## src/rtl/pipe_hazard_ctrl_if.sv

```systemverilog
// =============================================================================
//  Module   : pipe_hazard_ctrl_if
//  Brief    : Hazard inputs and stall/flush controls of pipe_hazard_ctrl.
//             Optional STALL_PERF_EN adds the stall performance counters.
//  Revision : 1.0
// =============================================================================
`default_nettype none

interface pipe_hazard_ctrl_if;
    logic       MemReadEX;
    logic [4:0] rfile_wnEX;
    logic [4:0] rsID;
    logic [4:0] rtID;
    logic       useRtID;
    logic       branch_takenEX;
    logic       dmem_req;
    logic       dmem_ready;
    logic       dbg_halt;
    logic       dbg_step;

    logic       pc_en;
    logic       en_IFID;
    logic       en_IDEX;
    logic       en_EXMEM;
    logic       en_MEMWB;
    logic       flush_IFID;
    logic       flush_IDEX;
    logic       bubble_MEMWB;
    logic       halted;
    logic       mem_err;
    logic [2:0] state;
`ifdef STALL_PERF_EN
    logic [31:0] cnt_lu;
    logic [31:0] cnt_mem;
    logic [31:0] cnt_flush;
`endif

    // Controller side: consumes hazard status, drives the pipeline controls.
    modport master (
        input  MemReadEX, rfile_wnEX, rsID, rtID, useRtID, branch_takenEX,
        input  dmem_req, dmem_ready, dbg_halt, dbg_step,
        output pc_en, en_IFID, en_IDEX, en_EXMEM, en_MEMWB,
        output flush_IFID, flush_IDEX, bubble_MEMWB, halted, mem_err, state
`ifdef STALL_PERF_EN
        , output cnt_lu, cnt_mem, cnt_flush
`endif
    );

    // Datapath side.
    modport slave (
        output MemReadEX, rfile_wnEX, rsID, rtID, useRtID, branch_takenEX,
        output dmem_req, dmem_ready, dbg_halt, dbg_step,
        input  pc_en, en_IFID, en_IDEX, en_EXMEM, en_MEMWB,
        input  flush_IFID, flush_IDEX, bubble_MEMWB, halted, mem_err, state
`ifdef STALL_PERF_EN
        , input cnt_lu, cnt_mem, cnt_flush
`endif
    );
endinterface

`default_nettype wire

```

## src/rtl/pipe_hazard_ctrl.sv

```systemverilog
// =============================================================================
//  Module   : pipe_hazard_ctrl
//  Brief    : Stall/flush controller for the 5-stage pipeline (load-use,
//             branch flush, dmem wait with timeout, debug halt/step).
//             Optional macro STALL_PERF_EN adds saturating stall counters.
//  Revision : 1.0
// =============================================================================
`default_nettype none

module pipe_hazard_ctrl #(
    parameter int MEM_TIMEOUT = 64,
    parameter int CNT_W       = 8
) (
    input  logic                 clk,
    input  logic                 reset,
    pipe_hazard_ctrl_if.master   hz
);

    localparam logic [2:0] c_RUN      = 3'd0;
    localparam logic [2:0] c_MEM_WAIT = 3'd1;
    localparam logic [2:0] c_HALTED   = 3'd2;
    localparam logic [2:0] c_STEP     = 3'd3;
    localparam logic [2:0] c_ERR      = 3'd4;

    localparam logic [CNT_W-1:0] c_TIMEOUT = CNT_W'(MEM_TIMEOUT);

    logic [2:0]       r_state;
    logic [CNT_W-1:0] r_waitCnt;
    logic             r_memErr;
    logic             r_halted;

    logic [2:0]       w_stateNxt;
    logic [CNT_W-1:0] w_waitCntNxt;
    logic [CNT_W-1:0] w_waitCntInc;
    logic             w_memErrNxt;

    logic w_lu, w_ms, w_active;
    logic w_pcEn, w_enIfId, w_enIdEx, w_enExMem, w_enMemWb;
    logic w_flushIfId, w_flushIdEx, w_bubbleMemWb;

    assign w_lu = hz.MemReadEX && (hz.rfile_wnEX != 5'd0) &&
                  ((hz.rfile_wnEX == hz.rsID) ||
                   (hz.useRtID && (hz.rfile_wnEX == hz.rtID)));
    assign w_ms = hz.dmem_req && !hz.dmem_ready;

    assign w_active = (r_state == c_RUN) || (r_state == c_MEM_WAIT) ||
                      (r_state == c_STEP);

    assign w_waitCntInc = r_waitCnt + 1'b1;

    // Pipeline controls are combinational so a stall takes effect the same cycle.
    always_comb begin
        w_pcEn        = 1'b0;
        w_enIfId      = 1'b0;
        w_enIdEx      = 1'b0;
        w_enExMem     = 1'b0;
        w_enMemWb     = 1'b0;
        w_flushIfId   = 1'b0;
        w_flushIdEx   = 1'b0;
        w_bubbleMemWb = 1'b0;
        if (!reset) begin
            if (w_active) begin
                if (w_ms) begin
                    w_enMemWb     = 1'b1;
                    w_bubbleMemWb = 1'b1;
                end else if (hz.branch_takenEX) begin
                    w_pcEn      = 1'b1;
                    w_enIfId    = 1'b1;
                    w_enIdEx    = 1'b1;
                    w_enExMem   = 1'b1;
                    w_enMemWb   = 1'b1;
                    w_flushIfId = 1'b1;
                    w_flushIdEx = 1'b1;
                end else if (w_lu) begin
                    w_enIdEx    = 1'b1;
                    w_flushIdEx = 1'b1;
                    w_enExMem   = 1'b1;
                    w_enMemWb   = 1'b1;
                end else begin
                    w_pcEn    = 1'b1;
                    w_enIfId  = 1'b1;
                    w_enIdEx  = 1'b1;
                    w_enExMem = 1'b1;
                    w_enMemWb = 1'b1;
                end
            end else if (r_state == c_ERR) begin
                w_bubbleMemWb = 1'b1;
            end
        end
    end

    always_comb begin
        w_stateNxt   = r_state;
        w_waitCntNxt = r_waitCnt;
        w_memErrNxt  = r_memErr;
        case (r_state)
            c_RUN: begin
                if (w_ms) begin
                    w_stateNxt   = c_MEM_WAIT;
                    w_waitCntNxt = {{(CNT_W-1){1'b0}}, 1'b1};
                end else if (hz.dbg_halt) begin
                    w_stateNxt = c_HALTED;
                end
            end
            c_MEM_WAIT: begin
                // A halt request is only honoured once the access completes.
                if (hz.dmem_ready) begin
                    w_stateNxt   = hz.dbg_halt ? c_HALTED : c_RUN;
                    w_waitCntNxt = '0;
                end else begin
                    w_waitCntNxt = w_waitCntInc;
                    if (w_waitCntInc >= c_TIMEOUT) begin
                        w_stateNxt  = c_ERR;
                        w_memErrNxt = 1'b1;
                    end
                end
            end
            c_HALTED: begin
                if (hz.dbg_step) begin
                    w_stateNxt = c_STEP;
                end else if (!hz.dbg_halt) begin
                    w_stateNxt = c_RUN;
                end
            end
            c_STEP: begin
                if (w_ms) begin
                    w_stateNxt   = c_MEM_WAIT;
                    w_waitCntNxt = {{(CNT_W-1){1'b0}}, 1'b1};
                end else begin
                    w_stateNxt = c_HALTED;
                end
            end
            c_ERR: begin
                w_stateNxt = c_ERR;
            end
            default: begin
                w_stateNxt = c_RUN;
            end
        endcase
    end

    always_ff @(posedge clk) begin
        if (reset) begin
            r_state   <= c_RUN;
            r_waitCnt <= '0;
            r_memErr  <= 1'b0;
            r_halted  <= 1'b0;
        end else begin
            r_state   <= w_stateNxt;
            r_waitCnt <= w_waitCntNxt;
            r_memErr  <= w_memErrNxt;
            r_halted  <= (w_stateNxt == c_HALTED);
        end
    end

    assign hz.pc_en        = w_pcEn;
    assign hz.en_IFID      = w_enIfId;
    assign hz.en_IDEX      = w_enIdEx;
    assign hz.en_EXMEM     = w_enExMem;
    assign hz.en_MEMWB     = w_enMemWb;
    assign hz.flush_IFID   = w_flushIfId;
    assign hz.flush_IDEX   = w_flushIdEx;
    assign hz.bubble_MEMWB = w_bubbleMemWb;
    assign hz.halted       = r_halted;
    assign hz.mem_err      = r_memErr;
    assign hz.state        = r_state;

`ifdef STALL_PERF_EN
    logic [31:0] r_cntLu;
    logic [31:0] r_cntMem;
    logic [31:0] r_cntFlush;
    logic        w_winLu, w_winMem, w_winFlush;

    // The winning cause is recovered from the control pattern it produced.
    assign w_winMem   = w_active && w_bubbleMemWb;
    assign w_winFlush = w_flushIfId;
    assign w_winLu    = w_flushIdEx && !w_flushIfId;

    always_ff @(posedge clk) begin
        if (reset) begin
            r_cntLu    <= '0;
            r_cntMem   <= '0;
            r_cntFlush <= '0;
        end else begin
            if (w_winLu && (r_cntLu != 32'hFFFF_FFFF))
                r_cntLu <= r_cntLu + 32'd1;
            if (w_winMem && (r_cntMem != 32'hFFFF_FFFF))
                r_cntMem <= r_cntMem + 32'd1;
            if (w_winFlush && (r_cntFlush != 32'hFFFF_FFFF))
                r_cntFlush <= r_cntFlush + 32'd1;
        end
    end

    assign hz.cnt_lu    = r_cntLu;
    assign hz.cnt_mem   = r_cntMem;
    assign hz.cnt_flush = r_cntFlush;
`endif

endmodule

`default_nettype wire

```

## src/flat_wrapper.sv

```systemverilog
// flat-port wrapper written by rule: the top's interface ports become plain ports
module pipe_hazard_ctrl_flat 
#(
    parameter int MEM_TIMEOUT = 64,
    parameter int CNT_W       = 8
)
  (clk, reset, hz_MemReadEX, hz_rfile_wnEX, hz_rsID, hz_rtID, hz_useRtID, hz_branch_takenEX, hz_dmem_req, hz_dmem_ready, hz_dbg_halt, hz_dbg_step, hz_pc_en, hz_en_IFID, hz_en_IDEX, hz_en_EXMEM, hz_en_MEMWB, hz_flush_IFID, hz_flush_IDEX, hz_bubble_MEMWB, hz_halted, hz_mem_err, hz_state);
  pipe_hazard_ctrl_if hz_i ();
  input  logic clk;
  input  logic reset;
  input wire logic [$bits(hz_i.MemReadEX)-1:0] hz_MemReadEX;
  input wire logic [$bits(hz_i.rfile_wnEX)-1:0] hz_rfile_wnEX;
  input wire logic [$bits(hz_i.rsID)-1:0] hz_rsID;
  input wire logic [$bits(hz_i.rtID)-1:0] hz_rtID;
  input wire logic [$bits(hz_i.useRtID)-1:0] hz_useRtID;
  input wire logic [$bits(hz_i.branch_takenEX)-1:0] hz_branch_takenEX;
  input wire logic [$bits(hz_i.dmem_req)-1:0] hz_dmem_req;
  input wire logic [$bits(hz_i.dmem_ready)-1:0] hz_dmem_ready;
  input wire logic [$bits(hz_i.dbg_halt)-1:0] hz_dbg_halt;
  input wire logic [$bits(hz_i.dbg_step)-1:0] hz_dbg_step;
  output wire logic [$bits(hz_i.pc_en)-1:0] hz_pc_en;
  output wire logic [$bits(hz_i.en_IFID)-1:0] hz_en_IFID;
  output wire logic [$bits(hz_i.en_IDEX)-1:0] hz_en_IDEX;
  output wire logic [$bits(hz_i.en_EXMEM)-1:0] hz_en_EXMEM;
  output wire logic [$bits(hz_i.en_MEMWB)-1:0] hz_en_MEMWB;
  output wire logic [$bits(hz_i.flush_IFID)-1:0] hz_flush_IFID;
  output wire logic [$bits(hz_i.flush_IDEX)-1:0] hz_flush_IDEX;
  output wire logic [$bits(hz_i.bubble_MEMWB)-1:0] hz_bubble_MEMWB;
  output wire logic [$bits(hz_i.halted)-1:0] hz_halted;
  output wire logic [$bits(hz_i.mem_err)-1:0] hz_mem_err;
  output wire logic [$bits(hz_i.state)-1:0] hz_state;
  assign hz_i.MemReadEX = hz_MemReadEX;
  assign hz_i.rfile_wnEX = hz_rfile_wnEX;
  assign hz_i.rsID = hz_rsID;
  assign hz_i.rtID = hz_rtID;
  assign hz_i.useRtID = hz_useRtID;
  assign hz_i.branch_takenEX = hz_branch_takenEX;
  assign hz_i.dmem_req = hz_dmem_req;
  assign hz_i.dmem_ready = hz_dmem_ready;
  assign hz_i.dbg_halt = hz_dbg_halt;
  assign hz_i.dbg_step = hz_dbg_step;
  assign hz_pc_en = hz_i.pc_en;
  assign hz_en_IFID = hz_i.en_IFID;
  assign hz_en_IDEX = hz_i.en_IDEX;
  assign hz_en_EXMEM = hz_i.en_EXMEM;
  assign hz_en_MEMWB = hz_i.en_MEMWB;
  assign hz_flush_IFID = hz_i.flush_IFID;
  assign hz_flush_IDEX = hz_i.flush_IDEX;
  assign hz_bubble_MEMWB = hz_i.bubble_MEMWB;
  assign hz_halted = hz_i.halted;
  assign hz_mem_err = hz_i.mem_err;
  assign hz_state = hz_i.state;
  pipe_hazard_ctrl #(.MEM_TIMEOUT(MEM_TIMEOUT), .CNT_W(CNT_W)) u_core (.clk(clk), .reset(reset), .hz(hz_i));
endmodule
```

## config.mk

```make
export PLATFORM = ihp-sg13g2
export DESIGN_NAME = pipe_hazard_ctrl_flat
export DESIGN_NICKNAME = d
export VERILOG_FILES = /design/src/rtl/pipe_hazard_ctrl_if.sv /design/src/rtl/pipe_hazard_ctrl.sv /design/src/flat_wrapper.sv
export SDC_FILE = /design/constraint.sdc
export NUM_CORES = 1
export LEC_CHECK = 0
export BUFFER_PORTS_ARGS = -buffer_cell sg13g2_buf_4
export CAP_MARGIN = 20
export CORE_AREA = 22 22 85 88
export CTS_BUF_LIST = sg13g2_buf_2
export DETAILED_ROUTE_END_ITERATION = 8
export DIE_AREA = 0 0 107 110
export PLACE_DENSITY = 0.77
export SLEW_MARGIN = 20
export SYNTH_ARGS = -nofsm -noshare
export SYNTH_HDL_FRONTEND = slang
export SYNTH_SLANG_ARGS = --single-unit
```

## constraint.sdc

```tcl
create_clock -name clk -period 1.2 [get_ports clk]
set_clock_uncertainty 0.2 [all_clocks]
set_input_delay 0.24 -clock clk [delete_from_list [all_inputs] [get_ports clk]]
set_output_delay 0.24 -clock clk [all_outputs]
set_load 0.03 [all_outputs]
```

# Word-level counts from Yosys, hierarchy flattened
# Cells that the tools add are included.
# totals
regBits	13
output_inout_bits	13
wordCells	64
# op_classes
bitwise	1
muxes	35
addsub	1
eq_ne	8
reduce_logical	14
n_lt_le_gt_ge	1
# ops
op	n
2-to-1 mux 1 bit	23
2-to-1 mux 3 bit	6
2-to-1 mux 8 bit	2
one-hot mux 8 bit (2 select lines)	1
one-hot mux 3 bit (5 select lines)	1
== test 5 bit	2
== test 3 x 2 -> 1 bit, second input constant	3
adder 8 x 1 -> 8 bit, second input constant	1
greater-or-equal comparator 8 x 7 -> 1 bit, second input constant	1
nonzero test 5 bit	1
logical AND 1 bit	4
2-to-1 mux 2 bit	2
== test 3 x 1 -> 1 bit, second input constant	1
== test 3 bit, second input constant	1
zero test 3 bit	1
logical OR 1 bit	3
AND reduction 3 bit	1
!= test 2 x 1 -> 1 bit, second input constant	1
AND reduction 2 bit	1
nonzero test 2 bit	1
OR reduction 2 bit	1
zero test 1 bit	1
NOT 1 bit	1

# Longest topological paths before layout
# Gate-level depths: netlist of the first run.
# depth
depth_word	9
mapped_depth	6
ltp_nobuf	5

# Worst setup path after synthesis of the first run
# Ideal clock, no wire load.
# synth_timing
path_kind	register to output
from	register u_core.r_state[1] (netlist: u_core.hz.state[1])
to	output port hz_pc_en
path_stages_with_launch	6
setup_slack_ps	-749
t_required_ps	760
n_path_buf	1
arrival_time_ps	1509
path_cell_list	dfrbpq_1 nor2b_1 or2_1 nor3_1 nor2b_1 buf_1
# synth_via
elab_chain_len	5
elab_cells_between_ends	7
cone_classes	eq/ne: 2; mux: 2; reduce/logical: 3
# synth_rtl
item	line_no	source
start, declared	pipe_hazard_ctrl.sv:27	logic [2:0] r_state;
start signal, assigned	pipe_hazard_ctrl.sv:144	r_state <= c_RUN;
start signal, assigned	pipe_hazard_ctrl.sv:149	r_state <= w_stateNxt;
== test 3 x 1 -> 1 bit or zero test 3 bit (tied branches)	pipe_hazard_ctrl.sv:46	assign w_active = (r_state == c_RUN) || (r_state == c_MEM_WAIT) ||
logical OR 1 bit	pipe_hazard_ctrl.sv:46	
logical OR 1 bit *	pipe_hazard_ctrl.sv:46	
2-to-1 mux 1 bit * (2 in series)	n/a	
end, declared	flat_wrapper.sv:21	output wire logic [$bits(hz_i.pc_en)-1:0] hz_pc_en;
# Every way passes the cells marked *; elsewhere a longest branch is shown, timed or not.

# Worst setup path after layout of the first run
# layout_timing
from	input port hz_rtID[2]
to	output port hz_pc_en
# layout_via
elab_chain_len	9
# layout_rtl
item	line_no	source
start, declared	flat_wrapper.sv:14	input wire logic [$bits(hz_i.rtID)-1:0] hz_rtID;
== test 5 bit	pipe_hazard_ctrl.sv:43	(hz.useRtID && (hz.rfile_wnEX == hz.rtID)));
logical AND 1 bit	pipe_hazard_ctrl.sv:43	
logical OR 1 bit	pipe_hazard_ctrl.sv:42	((hz.rfile_wnEX == hz.rsID) ||
logical AND 1 bit	pipe_hazard_ctrl.sv:41	assign w_lu = hz.MemReadEX && (hz.rfile_wnEX != 5'd0) &&
2-to-1 mux 1 bit	pipe_hazard_ctrl.sv:74	end else if (w_lu) begin
2-to-1 mux 1 bit	pipe_hazard_ctrl.sv:66	end else if (hz.branch_takenEX) begin
2-to-1 mux 1 bit	pipe_hazard_ctrl.sv:63	if (w_ms) begin
2-to-1 mux 1 bit	pipe_hazard_ctrl.sv:62	if (w_active) begin
2-to-1 mux 1 bit	pipe_hazard_ctrl.sv:61	if (!reset) begin
# No other way between the ends.

==> results of run 1 <==
worst max-delay path: cells and delay by family:
family,cells,cell delay (ps)
AND/OR/NAND/NOR,3,370
buffers and inverters,2,160
XOR/XNOR,1,110
AO/OA/AOI/OAI,1,110
timing repair:
item                       CTS  global route
gates resized for setup     12             7
setup buffers                2             4
pin swaps                    5            13
setup endpoints to repair    9            21
hold buffers                 0             0
cells by family after synthesis:
group                     count (synthesis)  share of synthesized area
and+or+nand+nor                          52                      0.280
DFF                                      13                      0.365
AOI/OAI and AO/OA                        32                      0.178
other                                     1                    0.00416
muxes                                     1                     0.0104
buffers and inverters                    15                     0.0800
xor gates and xnor gates                 10                     0.0832
cell type report:
type,instances,area [um^2]
repair buffers,70,887
clock buffers,3,27.2
clock inverters,1,5.44
flip-flops and latches,13,642
fillers,193,1320
inverters,8,45.4
tie cells,13,94.3
multi-input cells,95,1020
state kept, by name, summed over array words and instances, names as in the netlist:
signal,flops
u_core.r_waitCnt,8
u_core.hz.state,3
u_core.hz.halted,1
u_core.hz.mem_err,1
stage by stage:
stage	setup TNS (ps)	std cells	total power [mW]	hold slack, ps
2_1_floorplan	-1080	136	0.744	69.5
3_3_place_gp	-1270	193	0.860	84.7
6_report	-1470	203	1.04	115
3_5_place_dp	-1560	193	0.866	92.1
5_1_grt	-2770	203	1.08	153
4_1_cts	-1400	199	1.03	114
report_power, final:
group / internal [mW] / switching [mW]
clock: 0.0530 / 0.0917
combinational: 0.156 / 0.137
sequential: 0.598 / 0.00488
total: 0.807 / 0.234
worst paths after layout:
path,slack [ps],startpoint,endpoint
max,-230,hz_rtID[2],hz_pc_en
min,110,u_core.r_waitCnt[7],u_core.r_waitCnt[7]
max reg2reg,-60,u_core.hz.state[1],u_core.r_waitCnt[5]
min reg2reg,110,u_core.r_waitCnt[7],u_core.r_waitCnt[7]
layout by cell type, fill, tap and decap left out, types with 3 or more instances in the layout:
master    instances
and2_1            6
nand2_1           5
xor2_1            9
or2_1             3
a22oi_1           3
nor2_1           12
nor3_2            4
dfrbpq_1         10
dfrbpq_2          3
o21ai_1          13
buf_1            27
buf_4            30
a21oi_1          11
buf_8             7
inv_1             8
nor3_1            5
tiehi            13
buf_2             8
routing by layer:
layer / up-vias / track usage
Metal1: 578 / -
Metal2: 511 / 0.158
Metal3: 26 / 0.0653
Metal4: 0 / 0.00204
Metal5: - / 0
==> results.txt, run 1 <==
Initial antenna violation count = 0
Run status = complete, but fails checks
Critical Path RT = 760 ps
Die Wd = 107 um
Leak = 105 nW
Final core utilization = 0.674
First-pass GRT wire length = 6870 um
IO Port Bufs = 36
DR WL Metal3 = 1580 um
Peak VDD IR = 5.68 mV
Diode count = 0
Share of cells above drive strength 1 = 0.320
Final cycle utilization of the critical path = 1.20
Avg Cell Area, Syn = 14.1 um^2
Core footprint = 4040 um^2
Area leader, netlist = dfrbpq_1
Largest net degree at the start of global routing = 9
Wire per inst = 22.3 um
# Max-Cap Violations = 0
CTS buffer count = 3
DRC Markers = 0
Metal4 wire length = 152 um
Number of synthesized register bits = 13
Worst Hold Class = reg2reg
CP peak stage delay = 170 ps
Power per cell area = 382 nW/um^2
Routability cong. = 0.453
Final nets = 228
Post-Place Setup Slack = -260 ps
Slowest cell on the critical path = nor3_1
Initial Util = 0.432
Final min period = 1430 ps
Die Area = 11800 um^2
Drt initial violations = 57
Max Buffers Root-to-Sink = 2
Setup CP Type = in2out
Worst Tran Pin Value = 163 ps
Vias in the first global route = 1087
Drt pass-1 iters = 4
Post-detail-place hpwl = 3580 um
Ys flop type = dfrbpq_1
Worst rel slew slack = 0.935
H-tree depth = 1
Area of placed instances = 2490 um^2
Warnings from Yosys = 1
Synth top area cells = dfrbpq_1, xor2_1, a21oi_1, o21ai_1, nor2_1
Min-Delay Path Depth = 1
Sequential element share of the synthesized area = 0.365
Clock latency on the worst-skew pair = 170 ps
All-Layer GR Usage = 0.0536
Cell count after synthesis = 124
P&R area growth vs syn = 56.0%
Final Hold Fails = 0
Crit-path cells = buf_16 -> xor2_1 -> nor4_2 -> a22oi_1 -> nor3_1 -> nor2b_2 -> buf_4
Root buffer cell = buf_2
DR top layer = Metal4
Final wirelength = 4540 um
R2R depth = 7
Antenna Violating Nets Remaining = 0
Post-synth top area share = 0.365
Vias per inst = 5.49
Synth top cells by count = a21oi_1, dfrbpq_1, nor2_1, o21ai_1, xor2_1
Library cells used by synthesis = 31
Crit path arrival time = 990 ps
Setup ws final = -234 ps
CTS tree = done
GRT overflow = 0
Crit Path Max Fanout = 2
Final Cell Area = 2720 um^2
Via count = 1115
Unrepaired setup endpoints after global routing = yes
# setup viols final = 15
Die height = 110 um
Max-fanout violation count = 0
Count of pins over their slew limit = 0
FMAX = 697 MHz
Mapped Area = 1750 um^2
Core Rows = 17
Metal2 Wirelength = 2800 um
Crit start category = input pin
Clk sinks = 13
Total I/O pin count = 37
Worst Setup End Kind = output port
Tap Cells = 0
Failing checks = setup timing
Worst-path clk slew = 80 ps
Note: power is estimated with default switching activity, not from simulation.
==> run 2: changes to the inputs <==
CORE_AREA = not set   (was 22 22 85 88)
CORE_MARGIN = 20   (was not set)
CORE_UTILIZATION = 40   (was not set)
DIE_AREA = not set   (was 0 0 107 110)
PLACE_DENSITY = 0.71   (was 0.77)
==> results.txt, run 2 (synthesized netlist as in run 1, its figures left out) <==
Run status = complete, but fails checks
Failing checks = setup timing
Final nets = 230
Vias per inst = 5.37
Routability cong. = 0.469
Final cycle utilization of the critical path = 1.21
Power consumption = 1.06 mW
Largest net degree at the start of global routing = 9
Die Area = 11200 um^2
Max Buffers Root-to-Sink = 2
Via count = 1100
R2R depth = 7
Worst Hold Class = reg2reg
Max-fanout violation count = 0
H-tree depth = 1
Core Rows = 16
Final Cell Area = 2770 um^2
Final Hold Fails = 0
DRC Markers = 0
Number of flip-flops under the largest register name = 8
Critical Path RT = 760 ps
Wire per inst = 21.9 um
Crit path arrival time = 1010 ps
Final min period = 1450 ps
R2R Path Start = u_core.hz.state[1]
Worst Tran Pin Value = 174 ps
Area of the multi-input gates = 1020 um^2
Final wirelength = 4480 um
P&R area growth vs syn = 58.5%
Commonest cells after routing, fill and taps aside = buf_4, buf_1, o21ai_1, tiehi
Commonest non-fill, non-tap cell in the layout = buf_4
Clk sinks = 13
Worst-path clk slew = 90 ps
Antenna Violating Nets Remaining = 0
Leak = 99.0 nW
FF-to-FF setup slack = -120 ps
GRT overflow = 0
Register name with the most flops = u_core.r_waitCnt
Worst Setup End Kind = output port
Reg area = 642 um^2
Share of cells above drive strength 1 = 0.341
Initial Util = 0.439
Root buffer cell = buf_2
Count of pins over their slew limit = 0
# setup viols final = 20
Initial antenna violation count = 0
Setup ws final = -253 ps
Die Wd = 106 um
Unrepaired setup endpoints after global routing = yes
Core footprint = 3980 um^2
Crit Path Max Fanout = 4
Diode count = 0
Peak VDD IR = 3.52 mV
Setup CP Type = reg2out
Vias in the first global route = 1070
Drt pass-1 iters = 4
Tap Cells = 0
Final core utilization = 0.696
# Max-Cap Violations = 0
CTS tree = done
Power per cell area = 383 nW/um^2
Die height = 106 um
IO Port Bufs = 36
FMAX = 688 MHz
Drt initial violations = 48
Crit start category = register
R2r endpoint = u_core.r_waitCnt[6]
Total I/O pin count = 37
Hold path endpoint = u_core.r_waitCnt[7]
HP Start = u_core.r_waitCnt[7]
Area of placed instances = 2470 um^2
Post-detail-place hpwl = 3550 um
Min-Delay Path Depth = 1
Clock latency on the worst-skew pair = 180 ps
Worst rel slew slack = 0.931
CTS buffer count = 3
First-pass GRT wire length = 6670 um
All-Layer GR Usage = 0.0546
Fillers = 194
-- run 2: cell types whose count changed in the layout (fill, tap and decap cells not counted), sizes merged --
| cell | previous run | this run |
|---|---|---|
| buf | 73 | 75 |
-- run 2: per-layer routing --
metal   up-vias  GRT usage  wire length [um]
Metal1      588          -                 -
Metal2      496      0.156              2840
Metal3       16     0.0734              1590
Metal4        0          0                51
Metal5        -          0                 0
-- run 2: final cells by class --
cell class / count / area share
tie: 13 / 0.0341
clock buffer: 3 / 0.00984
sequential: 13 / 0.232
inverter: 8 / 0.0170
timing repair buffer: 72 / 0.335
clock inverter: 1 / 0.00197
multi-input combinational: 95 / 0.370
-- run 2: per-stage QoR --
step           setup slack (ps)  instances  hold slack (ps)  TNS, ps
3_5_place_dp               -267        191             97.8    -1960
5_1_grt                    -302        205              148    -3700
2_1_floorplan              -358        136             69.5    -1080
6_report                   -253        205              124    -2450
4_1_cts                    -230        202              122    -1710
3_3_place_gp               -244        191             86.7    -1520
-- run 2: timing repair --
action / 4_1_cts / 5_1_grt
resized for setup: 18 / 11
setup endpoints to repair: 16 / 21
hold buffers: 0 / 0
pin swaps: 17 / 8
setup buffers: 9 / 5
-- run 2: how the worst max path moves through the flow --
| stage | start | endpoint | cells past startpoint |
|---|---|---|---|
| finish | u_core.hz.state[1] | hz_flush_IDEX | 6 |
| global route | u_core.hz.state[1] | hz_flush_IDEX | 6 |
| CTS | u_core.hz.state[1] | hz_flush_IFID | 6 |
| detailed placement | hz_rfile_wnEX[3] | hz_flush_IDEX | 7 |
| global placement | hz_rfile_wnEX[3] | hz_flush_IDEX | 7 |
| floorplan | u_core.hz.state[1] | hz_pc_en | 5 |
-- run 2: worst max-delay path: stages (launching register included) --
cell and delay (ps):
dfrbpq_2 210, nor2b_1 80, or2_1 120, nor3_2 120
buf_2 120, and2_2 120, buf_8 80
-- run 2: report_power, final --
| part | switching [mW] | internal (mW) |
|---|---|---|
| combinational | 0.138 | 0.166 |
| clock | 0.0984 | 0.0531 |
| sequential | 0.00530 | 0.598 |
| total | 0.242 | 0.817 |
==> run 3: changes to the inputs <==
CORE_AREA = 20 20 83 86   (was not set)
CORE_MARGIN = not set   (was 20)
CORE_UTILIZATION = not set   (was 40)
DIE_AREA = 0 0 103 106   (was not set)
PLACE_DENSITY = 0.77   (was 0.71)
==> results.txt, run 3 (synthesized netlist as in run 1, its figures left out) <==
Most frequent CP cell = nor2b_2
Buffers & Inverters on Critical Path = 1
CP endpoint = hz_en_IFID
P&R area growth vs syn = 57.8%
Final min period = 1500 ps
Die Area = 10900 um^2
Final cycle utilization of the critical path = 1.25
Final wirelength = 4490 um
Combinational power share = 0.283
DRC Markers = 0
Register name with the most flops = u_core.r_waitCnt
Die height = 106 um
Clock latency on the worst-skew pair = 180 ps
Max Buffers Root-to-Sink = 2
Core Rows = 16
FMAX = 668 MHz
Max-fanout violation count = 0
Vias per inst = 5.52
FF-to-FF setup slack = -30 ps
Worst rel slew slack = 0.933
Int Pwr = 814 uW
CTS tree = done
Fillers = 166
Crit path from = u_core.hz.state[1]
Count of pins over their slew limit = 0
Metal2 Wirelength = 2790 um
Tap Cells = 0
Final core utilization = 0.730
Crit Path Max Fanout = 5
Drt initial violations = 58
DR WL Metal3 = 1620 um
All-Layer GR Usage = 0.0554
First-pass GRT wire length = 6680 um
# Max-Cap Violations = 0
Wire per inst = 21.7 um
Root buffer cell = buf_2
Commonest cells after routing, fill and taps aside = buf_1, buf_4, o21ai_1, tiehi
Slowest cell on the critical path = dfrbpq_2
Setup tns final = -1830 ps
Crit-path cells = nor2b_2 -> or2_1 -> nor3_2 -> nor2b_2 -> buf_8
R2r endpoint = u_core.r_waitCnt[2]
Clk pwr share = 0.138
Core footprint = 3770 um^2
Worst-path clk slew = 80 ps
Worst Tran Pin Value = 168 ps
Commonest non-fill, non-tap cell in the layout = buf_1
Drt pass-1 iters = 4
Final nets = 232
GRT overflow = 0
R2R depth = 7
IO Port Bufs = 36
DR top layer = Metal4
Hold_buf cts = 0
Largest net degree at the start of global routing = 8
Share of cells above drive strength 1 = 0.333
Leak = 88.5 nW
Run status = complete, but fails checks
CP Depth = 5
Initial antenna violation count = 0
Diode count = 0
CTS buffer count = 3
Setup CP Type = reg2out
Crit path arrival time = 1060 ps
Unrepaired setup endpoints after global routing = yes
Crit start category = register
Post-Place Setup Slack = -263 ps
Die Wd = 103 um
# setup viols final = 15
Worst Hold Class = reg2reg
Failing checks = setup timing
Initial Util = 0.463
Cell family with most CP delay = simple AND/OR/NAND/NOR gates
R2R Path Start = u_core.hz.state[1]
Clk sinks = 13
Via count = 1142
Min-Delay Path Depth = 2
Vias in the first global route = 1061
Worst hold slack = 127 ps
Seq pwr share = 0.579
Net Sw Power = 231 uW
Critical Path RT = 760 ps
H-tree depth = 1
Setup ws final = -297 ps
Peak VDD IR = 3.65 mV
Switching portion of total power = 0.221
Final Hold Fails = 0
Worst Setup End Kind = output port
Number of flip-flops under the largest register name = 8
Routability cong. = 0.491
Power per cell area = 379 nW/um^2
CP peak stage delay = 210 ps
Total I/O pin count = 37
Antenna Violating Nets Remaining = 0
Metal4 wire length = 90 um
Post-detail-place hpwl = 3520 um
-- run 3: cell count changes in the layout (fill, tap and decap cells not counted), sizes merged --
cell  delta
buf      +2
-- run 3: layout make-up --
class | count | area (um^2) | area share
clock buffer | 3 | 27.2 | 0.00988
inverter | 8 | 47.2 | 0.0171
multi-input combinational | 95 | 1010 | 0.368
timing repair buffer | 74 | 922 | 0.335
sequential | 13 | 646 | 0.235
tie | 13 | 94.3 | 0.0343
clock inverter | 1 | 5.44 | 0.00198
-- run 3: timing repair --
item,4_1_cts,5_1_grt
endpoints found under the setup margin,14,20
resized for setup,11,14
pin swaps,9,11
gates cloned,0,0
setup buffers,5,7
-- run 3: worst register-to-register path, stage by stage (launching register included) --
cell and delay (ps):
dfrbpq_2 210, buf_2 100, inv_2 50, o21ai_1 130, a21o_2 180, buf_2 90, nand2_1 60, a21oi_1 80
-- run 3: per-stage QoR --
stage	total power [mW]	instance area [um^2]	instances
final	1.04	2750	207
after global routing	1.09	2750	207
after CTS	1.02	2630	200
after detailed placement	0.862	2480	192
after global placement	0.857	2480	192
after floorplan	0.744	1870	136
-- run 3: worst min-delay path by stage --
stage                         from                   to  slack, ps
5_1_grt        u_core.r_waitCnt[7]  u_core.r_waitCnt[7]        150
3_5_place_dp   u_core.r_waitCnt[7]  u_core.r_waitCnt[7]        110
3_3_place_gp   u_core.r_waitCnt[7]  u_core.r_waitCnt[7]         90
2_1_floorplan  u_core.r_waitCnt[7]  u_core.r_waitCnt[7]         70
6_report       u_core.r_waitCnt[3]  u_core.r_waitCnt[3]        130
4_1_cts        u_core.r_waitCnt[3]  u_core.r_waitCnt[3]        130
-- run 3: per-layer routing --
metal / vias up / global-route usage
Metal1: 590 / -
Metal2: 527 / 0.163
Metal3: 25 / 0.0727
Metal4: 0 / 0
Metal5: - / 0
-- run 3: power groups by stage --
| stage | clock [mW] | combinational [mW] | sequential, mW |
|---|---|---|---|
| after floorplan | 0 | 0.115 | 0.630 |
| after global placement | 0 | 0.241 | 0.617 |
| after detailed placement | 0 | 0.245 | 0.617 |
| after CTS | 0.152 | 0.269 | 0.603 |
| after global routing | 0.164 | 0.317 | 0.604 |
| final | 0.144 | 0.296 | 0.605 |
